[src/rtl/serial_2wire_regaccess.sv]
// serial_2wire_regaccess: register command sequencer feeding a 2-wire
// serial controller; buffers write bytes, streams reads, recovers on NAK.
module serial_2wire_regaccess #(
  parameter int BITS           = 8,
  parameter int MAX_LEN        = 16,
  parameter int LEN_BITS       = $clog2(MAX_LEN + 1),
  parameter int ERR_RST_CYCLES = 4
) (
  input  logic                in_clk,
  input  logic                in_rst,
  input  logic                in_start,
  input  logic                in_read,
  input  logic [6:0]          in_dev_addr,
  input  logic [BITS-1:0]     in_reg_addr,
  input  logic [LEN_BITS-1:0] in_len,
  input  logic [BITS-1:0]     in_wr_data,
  input  logic                in_wr_valid,
  output logic                out_wr_ready,
  output logic [BITS-1:0]     out_rd_data,
  output logic                out_rd_valid,
  output logic                out_busy,
  output logic                out_done,
  output logic                out_err,
  output logic                out_ser_rst,
  output logic                out_ser_enable,
  output logic                out_ser_write,
  output logic [7:0]          out_ser_addr_write,
  output logic [7:0]          out_ser_addr_read,
  output logic [BITS-1:0]     out_ser_parallel,
  input  logic                in_ser_ready,
  input  logic                in_ser_err,
  input  logic                in_ser_next_word,
  input  logic                in_ser_word_finished,
  input  logic [BITS-1:0]     in_ser_parallel
);

  localparam int CW  = LEN_BITS + 1;
  localparam int IDX = (MAX_LEN > 1) ? $clog2(MAX_LEN) : 1;
  localparam int RW  = $clog2(ERR_RST_CYCLES + 1);

  typedef enum logic [2:0] {
    IDLE, LOAD, START, RUN, FINISH, ERR_RST, DONE
  } state_t;

  state_t              state;
  logic                read_q;
  logic [LEN_BITS-1:0] len_q;
  logic [BITS-1:0]     reg_q;
  logic [CW-1:0]       total;
  logic [CW-1:0]       nw_ctr;
  logic [CW-1:0]       wf_ctr;
  logic [LEN_BITS-1:0] wr_ptr;
  logic [RW-1:0]       rst_ctr;
  logic                rst_q;
  logic                nw_d;
  logic                wf_d;
  logic [BITS-1:0]     buffer [MAX_LEN];

  logic          nw_rise;
  logic          wf_rise;
  logic [CW-1:0] nw_next;
  logic [CW-1:0] wf_next;
  logic          buf_we;
  logic          err_hit;

  assign nw_rise = in_ser_next_word & ~nw_d;
  assign wf_rise = in_ser_word_finished & ~wf_d;
  assign nw_next = nw_ctr + CW'(1);
  assign wf_next = wf_ctr + CW'(1);
  assign buf_we  = (state == LOAD) & in_wr_valid
                 & out_wr_ready;
  assign err_hit = in_ser_err &
                   ((state == START) |
                    (state == RUN) |
                    (state == FINISH));

  // controller reset: error recovery pulse, forced while in reset
  assign out_ser_rst = rst_q | ~in_rst;

  // previous controller strobe levels for rising-edge detection
  always_ff @(posedge in_clk or negedge in_rst) begin
    if (!in_rst) begin
      nw_d <= 1'b0;
      wf_d <= 1'b0;
    end else begin
      nw_d <= in_ser_next_word;
      wf_d <= in_ser_word_finished;
    end
  end

  // write byte buffer; contents only meaningful below wr_ptr
  always_ff @(posedge in_clk) begin
    if (buf_we) buffer[wr_ptr[IDX-1:0]] <= in_wr_data;
  end

  // command sequencer with registered outputs
  always_ff @(posedge in_clk or negedge in_rst) begin
    if (!in_rst) begin
      state              <= IDLE;
      read_q             <= 1'b0;
      len_q              <= '0;
      reg_q              <= '0;
      total              <= '0;
      nw_ctr             <= '0;
      wf_ctr             <= '0;
      wr_ptr             <= '0;
      rst_ctr            <= '0;
      rst_q              <= 1'b0;
      out_wr_ready       <= 1'b0;
      out_rd_data        <= '0;
      out_rd_valid       <= 1'b0;
      out_busy           <= 1'b0;
      out_done           <= 1'b0;
      out_err            <= 1'b0;
      out_ser_enable     <= 1'b0;
      out_ser_write      <= 1'b0;
      out_ser_addr_write <= '0;
      out_ser_addr_read  <= '0;
      out_ser_parallel   <= '0;
    end else begin
      out_done     <= 1'b0;
      out_rd_valid <= 1'b0;
      if (err_hit) begin
        state          <= ERR_RST;
        out_ser_enable <= 1'b0;
        rst_q          <= 1'b1;
        rst_ctr        <= '0;
        wr_ptr         <= '0;
      end else begin
        unique case (state)
          IDLE: begin
            if (in_start) begin
              read_q   <= in_read;
              len_q    <= in_len;
              reg_q    <= in_reg_addr;
              total    <= CW'(in_len) + CW'(1);
              nw_ctr   <= '0;
              wf_ctr   <= '0;
              wr_ptr   <= '0;
              out_busy <= 1'b1;
              out_err  <= 1'b0;
              if (in_read && in_len == '0) begin
                state    <= DONE;
                out_done <= 1'b1;
                out_err  <= 1'b1;
              end else begin
                out_ser_addr_write <=
                  {in_dev_addr, 1'b0};
                out_ser_addr_read <=
                  {in_dev_addr, 1'b1};
                out_ser_write    <= ~in_read;
                out_ser_parallel <= in_reg_addr;
                if (!in_read && in_len != '0) begin
                  state        <= LOAD;
                  out_wr_ready <= 1'b1;
                end else begin
                  state <= START;
                end
              end
            end
          end
          LOAD: begin
            if (buf_we) begin
              wr_ptr <= wr_ptr + LEN_BITS'(1);
              if (wr_ptr + LEN_BITS'(1) == len_q) begin
                out_wr_ready <= 1'b0;
                state        <= START;
              end
            end
          end
          START: begin
            out_ser_parallel <= reg_q;
            out_ser_enable   <= 1'b1;
            if (!in_ser_ready) state <= RUN;
          end
          RUN: begin
            if (nw_rise) begin
              nw_ctr <= nw_next;
              if (nw_next == total)
                out_ser_enable <= 1'b0;
            end
            if (wf_rise) begin
              wf_ctr <= wf_next;
              if (!read_q && wf_next <= CW'(len_q))
                out_ser_parallel <=
                  buffer[wf_ctr[IDX-1:0]];
              if (read_q && wf_next >= CW'(2)) begin
                out_rd_data  <= in_ser_parallel;
                out_rd_valid <= 1'b1;
              end
            end
            if (wf_ctr == total) state <= FINISH;
          end
          FINISH: begin
            out_ser_enable <= 1'b0;
            if (in_ser_ready) begin
              state    <= DONE;
              out_done <= 1'b1;
              out_err  <= 1'b0;
            end
          end
          ERR_RST: begin
            if (rst_ctr == RW'(ERR_RST_CYCLES - 1)) begin
              rst_q    <= 1'b0;
              state    <= DONE;
              out_done <= 1'b1;
              out_err  <= 1'b1;
            end else begin
              rst_ctr <= rst_ctr + RW'(1);
            end
          end
          DONE: begin
            state    <= IDLE;
            out_busy <= 1'b0;
          end
          default: state <= IDLE;
        endcase
      end
    end
  end

endmodule

[config.mk]
export PLATFORM = asap7
export DESIGN_NAME = serial_2wire_regaccess
export DESIGN_NICKNAME = d
export VERILOG_FILES = /design/src/rtl/serial_2wire_regaccess.sv
export SDC_FILE = /design/constraint.sdc
export NUM_CORES = 1
export LEC_CHECK = 0
export BUFFER_PORTS_ARGS = -buffer_cell BUFx2_ASAP7_75t_R
export CORE_MARGIN = 1
export CORE_UTILIZATION = 40
export CORNER = BC
export CTS_BUF_LIST = BUFx16f_ASAP7_75t_R
export CTS_CLUSTER_DIAMETER = 8
export CTS_CLUSTER_SIZE = 24
export DETAILED_ROUTE_END_ITERATION = 8
export SYNTH_ARGS = -nofsm -noshare
export SYNTH_HDL_FRONTEND = slang
export SYNTH_SLANG_ARGS = --single-unit
[constraint.sdc]
# times in ps, capacitances in fF
create_clock -name in_clk -period 220 [get_ports in_clk]
set_clock_uncertainty 20 [all_clocks]
set_input_delay 22 -clock in_clk [delete_from_list [all_inputs] [get_ports in_clk]]
set_output_delay 22 -clock in_clk [all_outputs]
set_load 1 [all_outputs]
==> results.md, run 1 <==
- The flow ran to the end, but the final reports show violations.
- The final reports fail on setup timing.
- The total area of sequential cells is 66.51 um^2.
- The timing startpoint of the critical path is wf_ctr[0]$_DFFE_PN0P_.
- The die area is between 400 and 500 um^2.
- After detailed routing, the number of remaining DRC violations is 0.
- The finished layout holds ~1700 standard cells, fillers aside.
- The count of vias placed by the detailed router is around 12000.
- The analysis attributes to cell leakage a power of 131.8 nW.
- VDD sags by at most approximately 0.011 V.
- The initial utilization of the core area, before any placement, comes to 0.4038.
- At the worst endpoint, the required time is about 240 ps.
- The tightest slew margin relative to the limit is 0.4200.
- Following the worst setup path forward leads to its endpoint at out_ser_parallel[7]$_DFFE_PN0P_.
- STA classifies the critical path endpoint as a flop.
- The area inside the core boundary is around 380 um^2.
- Dividing the detail-routed wire length by the instance count gives 2.283 um.
- Counting every instance in the synthesized netlist gives ~1100.
- The routed wire length is approximately 3800 um.
- After synthesis, the netlist uses 46 different library cells.
- The number of max-slew violations in the final report was 0.
- In this run the power density over the cells is roughly 34000 nW/um^2.
- The global placer's final weighted congestion is 0.5745.
- On the worst path, the slowest cell contributes a delay of between 50 and 60 ps.
- From bottom edge to top edge, the die measures approximately 22 um.
- The worst setup path is launched from a flop.
- CTS built an H-tree with a depth of 1.
- Counting the buffers created by CTS gives 17.
- From synthesis to final layout, the design area changed by 29.67%.
- The worst register-to-register path has a setup slack of -32 ps.
- In this run the remaining antenna-violating nets after routing total 0.
- The number of global-route vias before repair is 10533.
- The share of final-layout standard cells stronger than drive strength 1 is 0.4671.
- The maximum buffer depth of the clock tree is 3.
- The fraction of the cycle the final worst path needs is 1.146.
- The destination of the worst register-to-register timing path is out_ser_parallel[7]$_DFFE_PN0P_.
- TritonCTS built the clock tree.
- For the worst flop-to-flop path, the logic depth is 8.
- Clock-pin slew was measured on the worst setup and hold paths at approximately 14 ps.
- On the critical path the largest part of the delay comes from compound AO/OA/AOI/OAI gates.
- CTS saw 205 sinks.
- The first routing iteration left approximately 180 violations.
- Walking the worst path, the cells encountered are BUFx6f > BUFx6f > AND2x2 > AO21x1 > AO22x1 > OR3x1 > OA211x2 > AOI22x1.
- Of the synthesized area, sequential elements account for 0.4335.
- The number of failing hold endpoints at the final stage was 0.
- The critical path data arrival time is 272 ps.
- The commonest non-fill, non-tap cell in the layout is BUFx2_ASAP7_75t_R.
- The class of the most critical setup path is reg2reg.
- The number of setup violations in the final report is 100.
- The proportion of synthesized flip-flops having asynchronous set or reset is 0.3756.
- The minimum clock period is about 250 ps.
- The average instance area after synthesis is around 0.14 um^2.
- The via density per instance is slightly above 7.
- The fill cell total of the finished layout is roughly 1900.
- The number of rows in the core area is just over 70.
- The total iterations of the first detailed-routing run is 4.
- The most repeated library cell on the critical path is BUFx6f_ASAP7_75t_R.
- The number of placed I/O pins is between 80 and 90.
- Final hold analysis gives a worst-case slack of approximately 2.2 ps.
- Across every metal layer, demand over resource in global routing totals 0.09422.
- The number of placed instances with taps included is about 1500.
- The post-route setup TNS is -642.7 ps.
- The worst flop-to-flop path startpoint is wf_ctr[0]$_DFFE_PN0P_.
- Counting buffers and inverters, the worst setup path is 8 cells deep.
- The wire length of the first global-routing pass is approximately 5600 um.
- The tool flagged a number of max-cap violations equal to 0.
- The library cell contributing the largest single delay on the critical path is DFFASRHQNx1_ASAP7_75t_R.
- The number of antenna diodes in the final layout is 0.
- For the pin with the worst max-slew slack, the measured transition is ~190 ps.
- The remaining global-route overflow is 0.
- The biggest fanout along the worst timing path is 24.
- The number of I/O port buffers is just over 80.
- In this run the worst hold path is classified as in2reg.
- Setup repair after global routing could not meet its margin everywhere.
- The post-DP HPWL is approximately 2300 um.
- Clock tree synthesis selected as its root buffer the cell BUFx16f_ASAP7_75t_R.
- The top cell types in the final layout, fill and taps aside, are BUFx2_ASAP7_75t_R (229), AO21x1_ASAP7_75t_R (166), DFFHQNx1_ASAP7_75t_R (128), BUFx3_ASAP7_75t_R (103), OA21x2_ASAP7_75t_R (90).
- For this run, the leading register cell type out of synthesis is DFFHQNx1_ASAP7_75t_R.
- In this run the cell area of the synthesized design comes to 153.4 um^2.
- The insertion delay to the later sink of the worst-skew pair is 56 ps.
- The maximum number of pins on one net before global-route repair is 48.
- The horizontal extent of the die is around 22 um.
- Summing all multi-input logic gate instances after layout gives 81.47 um^2.
- Once routing completed, OpenROAD measured the worst setup slack at -32.20 ps.
- After the last flow step, the layout net total stands at ~1600.
- Based on the critical path, the design can be clocked at up to ~4.0 GHz.
- For this run, the number of Yosys warnings is 1.
- In this run, synthesis produced a sequential element count of a little over 200.
- The buffers plus inverters on the worst setup path is 2.
-- registers in the layout (all words and copies together), names as in the netlist --
name,count
buffer,128
out_rd_data,8
out_ser_addr_read,8
out_ser_parallel,8
reg_q,8
nw_ctr,6
total,6
wf_ctr,6
len_q,5
wr_ptr,5
rst_ctr,3
state,3
nw_d,1
out_busy,1
out_done,1
out_err,1
out_rd_valid,1
out_ser_enable,1
out_ser_write,1
out_wr_ready,1
read_q,1
rst_q,1
wf_d,1
-- worst min-delay path by stage --
stage	from	endpoint	slack (ps)	cells after the start
after global routing	in_wr_data[1]	buffer[12][1]$_DFFE_PP_	0.7	4
after CTS	in_reg_addr[7]	reg_q[7]$_DFFE_PN0P_	0.7	5
after global placement	in_ser_word_finished	wf_d$_DFF_PN0_	4	1
after detailed placement	in_ser_word_finished	wf_d$_DFF_PN0_	5	1
after floorplan	in_rst	len_q[0]$_DFFE_PN0P_	-15	0
final	in_wr_data[4]	buffer[5][4]$_DFFE_PP_	2	4
-- stage by stage --
stage / setup slack, ps / instance area [um^2] / utilization / power, mW
floorplan: -26.43 / 157.8 / - / 4.322
global route: -38.53 / 199.0 / 0.5236 / 6.926
detailed placement: -30.57 / 171.4 / 0.4510 / 5.014
CTS: -28.82 / 194.1 / 0.5107 / 6.633
global placement: -27.40 / 171.4 / 0.4510 / 5.008
finish: -32.20 / 199.0 / 0.5236 / 6.741
-- routing by layer --
metal / wire length (um) / up-vias / global-route usage
M1: - / 4533 / -
M2: 1469 / 6568 / 0.2256
M3: 1937 / 633 / 0.1996
M4: 353 / 78 / 0.01804
M5: 68 / 2 / 0.01324
M6: 0 / 0 / 0
M7: 0 / - / 0
-- cell type report --
| type | instances | share of cell area |
|---|---|---|
| Clock buffer | 17 | 0.02741 |
| Clock inverter | 12 | 0.01641 |
| Inverter | 72 | 0.01656 |
| Multi-Input combinational cell | 778 | 0.4095 |
| Sequential cell | 205 | 0.3343 |
| Tap cell | 144 | 0.02110 |
| Tie cell | 78 | 0.01715 |
| Timing Repair Buffer | 370 | 0.1573 |
| Timing Repair inverter | 1 | 0.0002931 |
-- cell usage after synthesis (2+ instances only) --
cell | n | share of area
AO21x1_ASAP7_75t_R | 167 | 0.095
DFFHQNx1_ASAP7_75t_R | 128 | 0.24
NAND2x1_ASAP7_75t_R | 94 | 0.054
NOR2x1_ASAP7_75t_R | 90 | 0.051
OA21x2_ASAP7_75t_R | 90 | 0.060
AND2x2_ASAP7_75t_R | 89 | 0.051
DFFASRHQNx1_ASAP7_75t_R | 77 | 0.19
INVx1_ASAP7_75t_R | 66 | 0.019
BUFx2_ASAP7_75t_R | 54 | 0.026
OR3x1_ASAP7_75t_R | 31 | 0.018
AO22x1_ASAP7_75t_R | 24 | 0.021
OA211x2_ASAP7_75t_R | 24 | 0.018
OAI21x1_ASAP7_75t_R | 19 | 0.014
XNOR2x2_ASAP7_75t_R | 18 | 0.019
AND3x1_ASAP7_75t_R | 16 | 0.0091
AOI21x1_ASAP7_75t_R | 16 | 0.012
BUFx3_ASAP7_75t_R | 14 | 0.0080
BUFx6f_ASAP7_75t_R | 12 | 0.011
AND4x1_ASAP7_75t_R | 11 | 0.0073
AO221x1_ASAP7_75t_R | 11 | 0.010
OR4x1_ASAP7_75t_R | 9 | 0.0060
AND2x4_ASAP7_75t_R | 8 | 0.0076
AOI22x1_ASAP7_75t_R | 8 | 0.0076
OR2x2_ASAP7_75t_R | 7 | 0.0040
INVx2_ASAP7_75t_R | 5 | 0.0019
XOR2x2_ASAP7_75t_R | 5 | 0.0052
NAND2x2_ASAP7_75t_R | 4 | 0.0038
AO32x1_ASAP7_75t_R | 3 | 0.0023
BUFx4f_ASAP7_75t_R | 3 | 0.0023
AND3x4_ASAP7_75t_R | 2 | 0.0027
AND5x1_ASAP7_75t_R | 2 | 0.0015
AOI221x1_ASAP7_75t_R | 2 | 0.0027
OA31x2_ASAP7_75t_R | 2 | 0.0029
OAI22x1_ASAP7_75t_R | 2 | 0.0019
OR5x1_ASAP7_75t_R | 2 | 0.0015
-- power breakdown --
part	internal (mW)	leakage (nW)	total (mW)	switching, mW
clock network	0.778	7.21	1.47	0.694
registers	1.90	24.9	2.17	0.276
logic	1.69	99.7	3.10	1.41
total	4.36	132	6.74	2.38
-- tightest hold or removal path, delay by kind of cell --
| kind | cells | cell delay (ps) |
|---|---|---|
| buffers and inverters | 3 | 46 |
| AOI/OAI and AO/OA | 1 | 20 |
-- cells by family after synthesis --
| family | Yosys count | synth area share |
|---|---|---|
| DFF | 205 | 0.4335 |
| AOI/OAI and AO/OA | 370 | 0.2503 |
| xor gates and xnor gates | 24 | 0.02518 |
| other | 2 | 0.0005701 |
| buffers and inverters | 155 | 0.06851 |
| and+or+nand+nor | 370 | 0.2220 |
-- what timing repair did --
action	in CTS	in global routing
hold buffers	145	0
gates cloned	8	8
setup endpoints to repair	115	150
pin swaps	29	27
setup buffers	16	12
endpoints found under the hold margin	256	0
resized for setup	26	50
Note: power is estimated with default switching activity, not from simulation.
==> run 2, diff against run 1 <==
RECOVER_POWER = 100   (was unset)
==> results.md, run 2 (synthesized netlist as in run 1, its figures left out) <==
- The final net count is 1568 (unchanged).
- The worst hold path begins at in_wr_data[4].
- The setup slack after placement was -30.57 ps (unchanged).
- The die area is 465.9 um^2 (unchanged).
- The number of flip-flops under the largest register name is 128 (unchanged).
- The critical path data arrival time was 275 ps (+3 ps).
- The number of sinks on the clock net is 205 (unchanged).
- TritonCTS built the clock tree.
- The count of vias placed by the detailed router came to 11819 (+0.042%).
- The depth of the CTS H-tree is 1 (unchanged).
- The number of failing hold endpoints at the final stage came to 0 (unchanged).
- The cell at the root of the clock tree is BUFx16f_ASAP7_75t_R.
- Setup repair after global routing could not meet its margin everywhere.
- The maximum buffer depth of the clock tree is 3 (unchanged).
- The class of the most critical setup path is reg2reg.
- In this run the worst hold path is classified as in2reg.
- The post-layout instance count excluding filler cells is 1677 (unchanged).
- The footprint of the multi-input gates was 81.36 um^2 (-0.14%).
- The critical path starts at wf_ctr[0]$_DFFE_PN0P_.
- The M4 layer wire length in the routed design is 348 um (-1.4%).
- The power density over cell area is 33880 nW/um^2 (about the same).
- The biggest fanout along the worst timing path is 24 (unchanged).
- The antenna cell count is 0 (unchanged).
- The insertion delay to the later sink of the worst-skew pair is 56 ps (about the same).
- The maximum number of pins on one net before global-route repair is 48 (unchanged).
- The initial core utilization came to 0.4038 (unchanged).
- The destination of the worst register-to-register timing path is out_ser_parallel[2]$_DFFE_PN0P_.
- The fill cell total of the finished layout is 1921 (+0.42%).
- Walking the worst path, the cells encountered are BUFx6f > BUFx6f > AND2x2 > AO21x1 > AO22x1 > AO221x1 > OA211x2 > AOI22x1.
- The register clock-pin slew on the reported worst setup and hold paths came to 14 ps (about the same).
- The number of placed I/O pins was 85 (unchanged).
- The global placer's final weighted congestion came to 0.5745 (unchanged).
- The cell family contributing the most delay on the critical path is compound AO/OA/AOI/OAI gates.
- The worst setup path is launched from a flop.
- The slew at the pin with the worst max-slew slack is 182.7 ps (-2.939 ps).
- The violation count after the first detailed-route iteration was 180 (+1.7%).
- In the layout the commonest cells are BUFx2_ASAP7_75t_R (232), AO21x1_ASAP7_75t_R (166), DFFHQNx1_ASAP7_75t_R (128), BUFx3_ASAP7_75t_R (102), OA21x2_ASAP7_75t_R (90).
- The detailed-route wire length per cell was 2.285 um (about the same).
- The routed wire length is 3832 um (about the same).
- The M2 wire length is 1478 um (+0.61%).
- The y dimension of the die is 21.59 um (unchanged).
- The depth of the most critical reg-to-reg path came to 8 (unchanged).
- The tightest hold margin is 1.427 ps (-0.7670 ps).
- The commonest non-fill, non-tap cell in the layout is BUFx2_ASAP7_75t_R.
- The post-DP HPWL is 2292 um (unchanged).
- The upper clock frequency limit is 3.926 GHz (-1.0%).
- The max-capacitance violation count is 0 (unchanged).
- The area inside the core boundary came to 380.0 um^2 (unchanged).
- The horizontal extent of the die was 21.59 um (unchanged).
- In this run the critical register-to-register path is launched from wf_ctr[0]$_DFFE_PN0P_.
- The number of max-slew violations in the final report is 0 (unchanged).
- The flow ran to the end, but the final reports show violations.
- The fraction of the cycle the final worst path needs is 1.158 (+0.01157).
- The delay of the slowest critical-path stage came to 52 ps (about the same).
- The worst setup path is captured at a flop.
- The total iterations of the first detailed-routing run is 4 (unchanged).
- The minimum setup slack among reg-to-reg paths is -35 ps (-3 ps).
- The library cell contributing the largest single delay on the critical path is DFFASRHQNx1_ASAP7_75t_R.
- The wire length of the first global-routing pass is 5624 um (unchanged).
- The static power due to leakage is 131.4 nW (-0.32%).
- The residual DRC count was 0 (unchanged).
- The minimum clock period is 254.7 ps (+2.546 ps).
- The buffers plus inverters on the worst setup path is 2 (unchanged).
- The checks that failed: setup timing.
- The number of global-route vias before repair was 10533 (unchanged).
- The via density per instance was 7.048 (about the same).
- The post-route setup TNS is -742.0 ps (-99.29 ps).
- The worst hold path terminates at buffer[5][4]$_DFFE_PP_.
- The sum of M3 wire segment lengths after detailed routing is 1936 um (about the same).
- The share of final-layout standard cells stronger than drive strength 1 is 0.4651 (-0.001957).
- The number of rows in the core area came to 72 (unchanged).
- The most repeated library cell on the critical path is BUFx6f_ASAP7_75t_R.
- The total area of sequential cells is 66.51 um^2 (unchanged).
- The number of cells on the worst hold path is 4 (unchanged).
- The number of setup violations in the final report came to 104 (+4.0%).
- From synthesis to final layout, the design area changed by 29.48%.
- The critical path required time is 240 ps (about the same).
- The number of nets still failing antenna checks after routing came to 0 (unchanged).
- The number of CTS-inserted buffers is 17 (unchanged).
- The number of placed instances with taps included was 1459 (unchanged).
- The worst setup margin is -34.74 ps (-2.546 ps).
- The number of I/O port buffers is 83 (unchanged).
- The tightest slew margin relative to the limit is 0.4292 (+0.009185).
- The total routing usage reported by global routing was 0.09422 (unchanged).
- The worst IR drop on VDD is 0.01122 V (-0.11%).
- The remaining global-route overflow is 0 (unchanged).
[run 2: cell types whose count changed in the layout (fill, tap and decap cells not counted)]
cell / before / now
INVx1_ASAP7_75t_R: 65 / 67
BUFx2_ASAP7_75t_R: 229 / 232
BUFx6f_ASAP7_75t_R: 35 / 33
AND3x1_ASAP7_75t_R: 14 / 15
BUFx3_ASAP7_75t_R: 103 / 102
INVx2_ASAP7_75t_R: 7 / 5
AND3x4_ASAP7_75t_R: 5 / 4
[run 2: metrics by stage]
step	util	cell area [um^2]	total power, mW
after floorplan	-	157.8	4.322
after global placement	0.4510	171.4	5.008
after detailed placement	0.4510	171.4	5.014
after CTS	0.5107	194.1	6.633
after global routing	0.5228	198.7	6.913
final	0.5228	198.7	6.731
[run 2: worst max path at each step]
stage	end	slack, ps	cells past startpoint
global placement	out_ser_parallel[7]$_DFFE_PN0P_	-27	8
CTS	out_ser_parallel[4]$_DFFE_PN0P_	-29	8
detailed placement	out_ser_parallel[4]$_DFFE_PN0P_	-31	8
floorplan	out_ser_parallel[0]$_DFFE_PN0P_	-26	8
global route	out_ser_parallel[4]$_DFFE_PN0P_	-39	8
finish	out_ser_parallel[2]$_DFFE_PN0P_	-35	8
[run 2: worst register-to-register path: cells and delay by family (launching register included)]
kind / cells / stage delay, ps
AO/OA/AOI/OAI: 5 / 93
buffers and inverters: 2 / 43
flip-flops: 1 / 52
AND/OR/NAND/NOR: 1 / 32
[run 2: layer usage]
| metal | vias up | global-route usage | share of wire |
|---|---|---|---|
| M2 | 6580 | 0.2256 | 0.39 |
| M7 | - | 0 | 0 |
| M6 | 0 | 0 | 0 |
| M4 | 78 | 0.01804 | 0.091 |
| M3 | 628 | 0.1996 | 0.51 |
| M5 | 0 | 0.01324 | 0.018 |
| M1 | 4533 | - | - |
[run 2: cell type report]
| cell class | instances | share of cell area |
|---|---|---|
| Timing Repair inverter | 1 | 0.0002936 |
| Inverter | 72 | 0.01644 |
| Sequential cell | 205 | 0.3348 |
| Clock inverter | 12 | 0.01644 |
| Multi-Input combinational cell | 778 | 0.4095 |
| Timing Repair Buffer | 370 | 0.1568 |
| Tie cell | 78 | 0.01717 |
| Clock buffer | 17 | 0.02745 |
| Tap cell | 144 | 0.02114 |
[run 2: what timing repair did]
item / in CTS / in global routing
hold endpoints to repair: 256 / 0
setup endpoints to repair: 115 / 150
setup buffers: 16 / 12
pin swaps: 29 / 27
hold buffers: 145 / 0
gates resized for setup: 26 / 50
gates cloned: 8 / 8
[run 2: report_power, final]
group	switching [mW]	total (mW)	leakage, nW	internal, mW
combinational	1.41	3.09	99.2	1.68
sequential	0.275	2.17	24.9	1.90
clock	0.696	1.47	7.21	0.777
==> run 3, diff against run 2 <==
CAP_MARGIN = 10   (was unset)
CORE_UTILIZATION = 55   (was 40)
PLACE_DENSITY = 0.79   (was unset)
==> results.md, run 3 (synthesized netlist as in run 1, its figures left out) <==
- The run finished, with violations left.
- The checks that failed: setup timing.
- The number of max-slew violations in the final report is 0 (unchanged).
- The delay of the slowest critical-path stage is 56 ps (+4 ps).
- The slowest stage of the critical path belongs to the cell DFFASRHQNx1_ASAP7_75t_R.
- The setup slack after placement is -26.28 ps (+4.290 ps).
- The finished layout cell area came to 194.0 um^2 (-2.4%).
- The fraction of the cycle the final worst path needs is 1.172 (+0.01420).
- The number of failing hold endpoints at the final stage is 0 (unchanged).
- The horizontal extent of the die is 18.70 um (-13%).
- The library cell used most frequently in the layout, excluding fill and tap cells, is BUFx2_ASAP7_75t_R.
- The depth of the CTS H-tree is 1 (unchanged).
- The area inside the core boundary is 273.9 um^2 (-28%).
- The footprint of the multi-input gates is 81.63 um^2 (+0.34%).
- The biggest fanout along the worst timing path came to 30 (+25%).
- The number of I/O port buffers came to 83 (unchanged).
- The cell at the root of the clock tree is BUFx16f_ASAP7_75t_R.
- The power density over cell area came to 33070 nW/um^2 (-2.4%).
- The minimum setup slack among reg-to-reg paths is -38 ps (-3 ps).
- The buffers plus inverters on the worst setup path came to 2 (unchanged).
- The post-DP HPWL was 2222 um (-3.1%).
- The fill cell total of the finished layout is 1260 (-34%).
- The critical path required time is 236 ps (-4 ps).
- The total iterations of the first detailed-routing run is 4 (unchanged).
- The top cell types in the final layout, fill and taps aside, are BUFx2_ASAP7_75t_R (229), AO21x1_ASAP7_75t_R (166), DFFHQNx1_ASAP7_75t_R (128), BUFx3_ASAP7_75t_R (97), NAND2x1_ASAP7_75t_R (92).
- The critical path launch point type is a flop.
- The die area is 349.8 um^2 (-25%).
- The detailed-route wire length per cell is 2.256 um (-1.3%).
- Walking the worst path, the cells encountered are BUFx6f > BUFx12f > AND2x2 > AO21x1 > AO22x1 > OR3x1 > OA211x2 > AOI22x1.
- The depth of the most critical reg-to-reg path is 8 (unchanged).
- The number of nets still failing antenna checks after routing is 0 (unchanged).
- The antenna cell count is 0 (unchanged).
- The register clock-pin slew on the reported worst setup and hold paths is 14 ps (about the same).
- The slew at the pin with the worst max-slew slack came to 181.0 ps (-1.661 ps).
- The worst IR drop on VDD was 0.02182 V (+94%).
- Setup repair after global routing could not meet its margin everywhere.
- The worst setup margin is -37.86 ps (-3.123 ps).
- The insertion delay to the later sink of the worst-skew pair is 54 ps (-3 ps).
- The total routing usage reported by global routing is 0.1198 (+0.02562).
- The wire length of the first global-routing pass is 5442 um (-3.2%).
- STA classifies the critical path endpoint as a flop.
- The number of CTS-inserted buffers came to 15 (-2).
- The M2 wire length is 1223 um (-17%).
- The critical path's top delay family is compound AO/OA/AOI/OAI gates.
- The upper clock frequency limit is 3.878 GHz (-1.2%).
- The number of sinks on the clock net is 205 (unchanged).
- The number of logic stages on the critical path including buffering is 8 (unchanged).
- The number of rows in the core area is 61 (-15%).
- The area added between synthesis and finish is 26.43%.
- The core utilization of the finished layout is 0.7082 (+0.1854).
- The static power due to leakage is 127.0 nW (-3.3%).
- The tightest slew margin relative to the limit came to 0.4344 (+0.005191).
- The share of final-layout standard cells stronger than drive strength 1 is 0.4529 (-0.01223).
- The final net count came to 1555 (-0.83%).
- The global placer's final weighted congestion is 0.5818 (+1.3%).
- The class of the most critical hold timing path is in2reg.
- The minimum clock period is 257.9 ps (+3.123 ps).
- The class of the most critical setup path is reg2reg.
- The count of vias placed by the detailed router is 11981 (+1.4%).
- The number of setup violations in the final report is 150 (+44%).
- The M4 layer wire length in the routed design is 462 um (+33%).
- The remaining global-route overflow came to 0 (unchanged).
- The residual DRC count is 0 (unchanged).
- The initial core utilization is 0.5601 (+0.1564).
- TritonCTS built the clock tree.
- The number of cells on the worst hold path came to 4 (unchanged).
- The number of global-route vias before repair is 10662 (+1.2%).
- The tightest hold margin is 1.964 ps (+0.5371 ps).
- The maximum buffer depth of the clock tree is 3 (unchanged).
- The area of placed instances came to 170.0 um^2 (-0.82%).
- The violation count after the first detailed-route iteration is 310 (+72%).
- The sum of M3 wire segment lengths after detailed routing is 1889 um (-2.4%).
- The number of flip-flops under the largest register name is 128 (unchanged).
- The critical path data arrival time is 273 ps (about the same).
- The maximum number of pins on one net before global-route repair is 50 (+4.2%).
- The total area of sequential cells is 66.51 um^2 (unchanged).
- The max-capacitance violation count is 0 (unchanged).
- The via density per instance came to 7.310 (+3.7%).
- The y dimension of the die is 18.70 um (-13%).
- The number of placed I/O pins is 85 (unchanged).
- The routed wire length is 3697 um (-3.5%).
## run 3: worst register-to-register path: cells and delay by family, from the launching register on
family | cells | stage delay [ps]
AO/OA/AOI/OAI | 4 | 70
buffers and inverters | 2 | 41
flip-flops | 1 | 56
AND/OR/NAND/NOR | 2 | 54
## run 3: repair_timing
action | 4_1_cts | 5_1_grt
setup buffers | 14 | 14
endpoints found under the hold margin | 254 | 0
endpoints found under the setup margin | 105 | 167
hold buffers | 142 | 0
gates cloned | 10 | 10
gates resized for setup | 25 | 52
pin swaps | 34 | 35
## run 3: final cells by class
| type | instances | area share |
|---|---|---|
| repair inverters | 1 | 0.0003006 |
| clock inverters | 9 | 0.005938 |
| tie cells | 78 | 0.01759 |
| clock buffers | 15 | 0.02480 |
| repair buffers | 354 | 0.1525 |
| flip-flops and latches | 205 | 0.3429 |
| multi-input cells | 783 | 0.4208 |
| well taps | 122 | 0.01834 |
| inverters | 72 | 0.01684 |
## run 3: metal layers
layer | part of all wire | GRT usage
M2 | 0.33 | 0.2766
M5 | 0.033 | 0.02243
M4 | 0.12 | 0.02246
M3 | 0.51 | 0.2607
M6 | 0 | 0
M7 | 0 | 0
## run 3: where the power goes
| group | switching (mW) | internal, mW |
|---|---|---|
| Sequential | 0.276 | 1.90 |
| Clock | 0.551 | 0.646 |
| Combinational | 1.40 | 1.64 |
| Total | 2.23 | 4.19 |
## run 3: worst paths after layout
path                                                    endpoint                             start
worst max-delay path             out_ser_parallel[7]$_DFFE_PN0P_             wf_ctr[0]$_DFFE_PN0P_
worst min-delay path                      buffer[5][4]$_DFFE_PP_                     in_wr_data[4]
worst max register to register   out_ser_parallel[7]$_DFFE_PN0P_             wf_ctr[0]$_DFFE_PN0P_
worst min register to register  out_ser_addr_read[0]$_DFFE_PN0P_  out_ser_addr_read[0]$_DFFE_PN0P_
max in group asynchronous        out_ser_parallel[1]$_DFFE_PN0P_                            in_rst
min in group asynchronous                   state[0]$_DFFE_PN0P_                            in_rst
## run 3: metrics by stage
stage	cells	total power, mW	TNS [ps]
floorplan	1202	4.322	-618.7
global placement	1431	4.935	-816.7
detailed placement	1431	4.964	-910.3
CTS	1620	6.308	-392.3
global route	1639	6.574	-2222
finish	1639	6.416	-1455
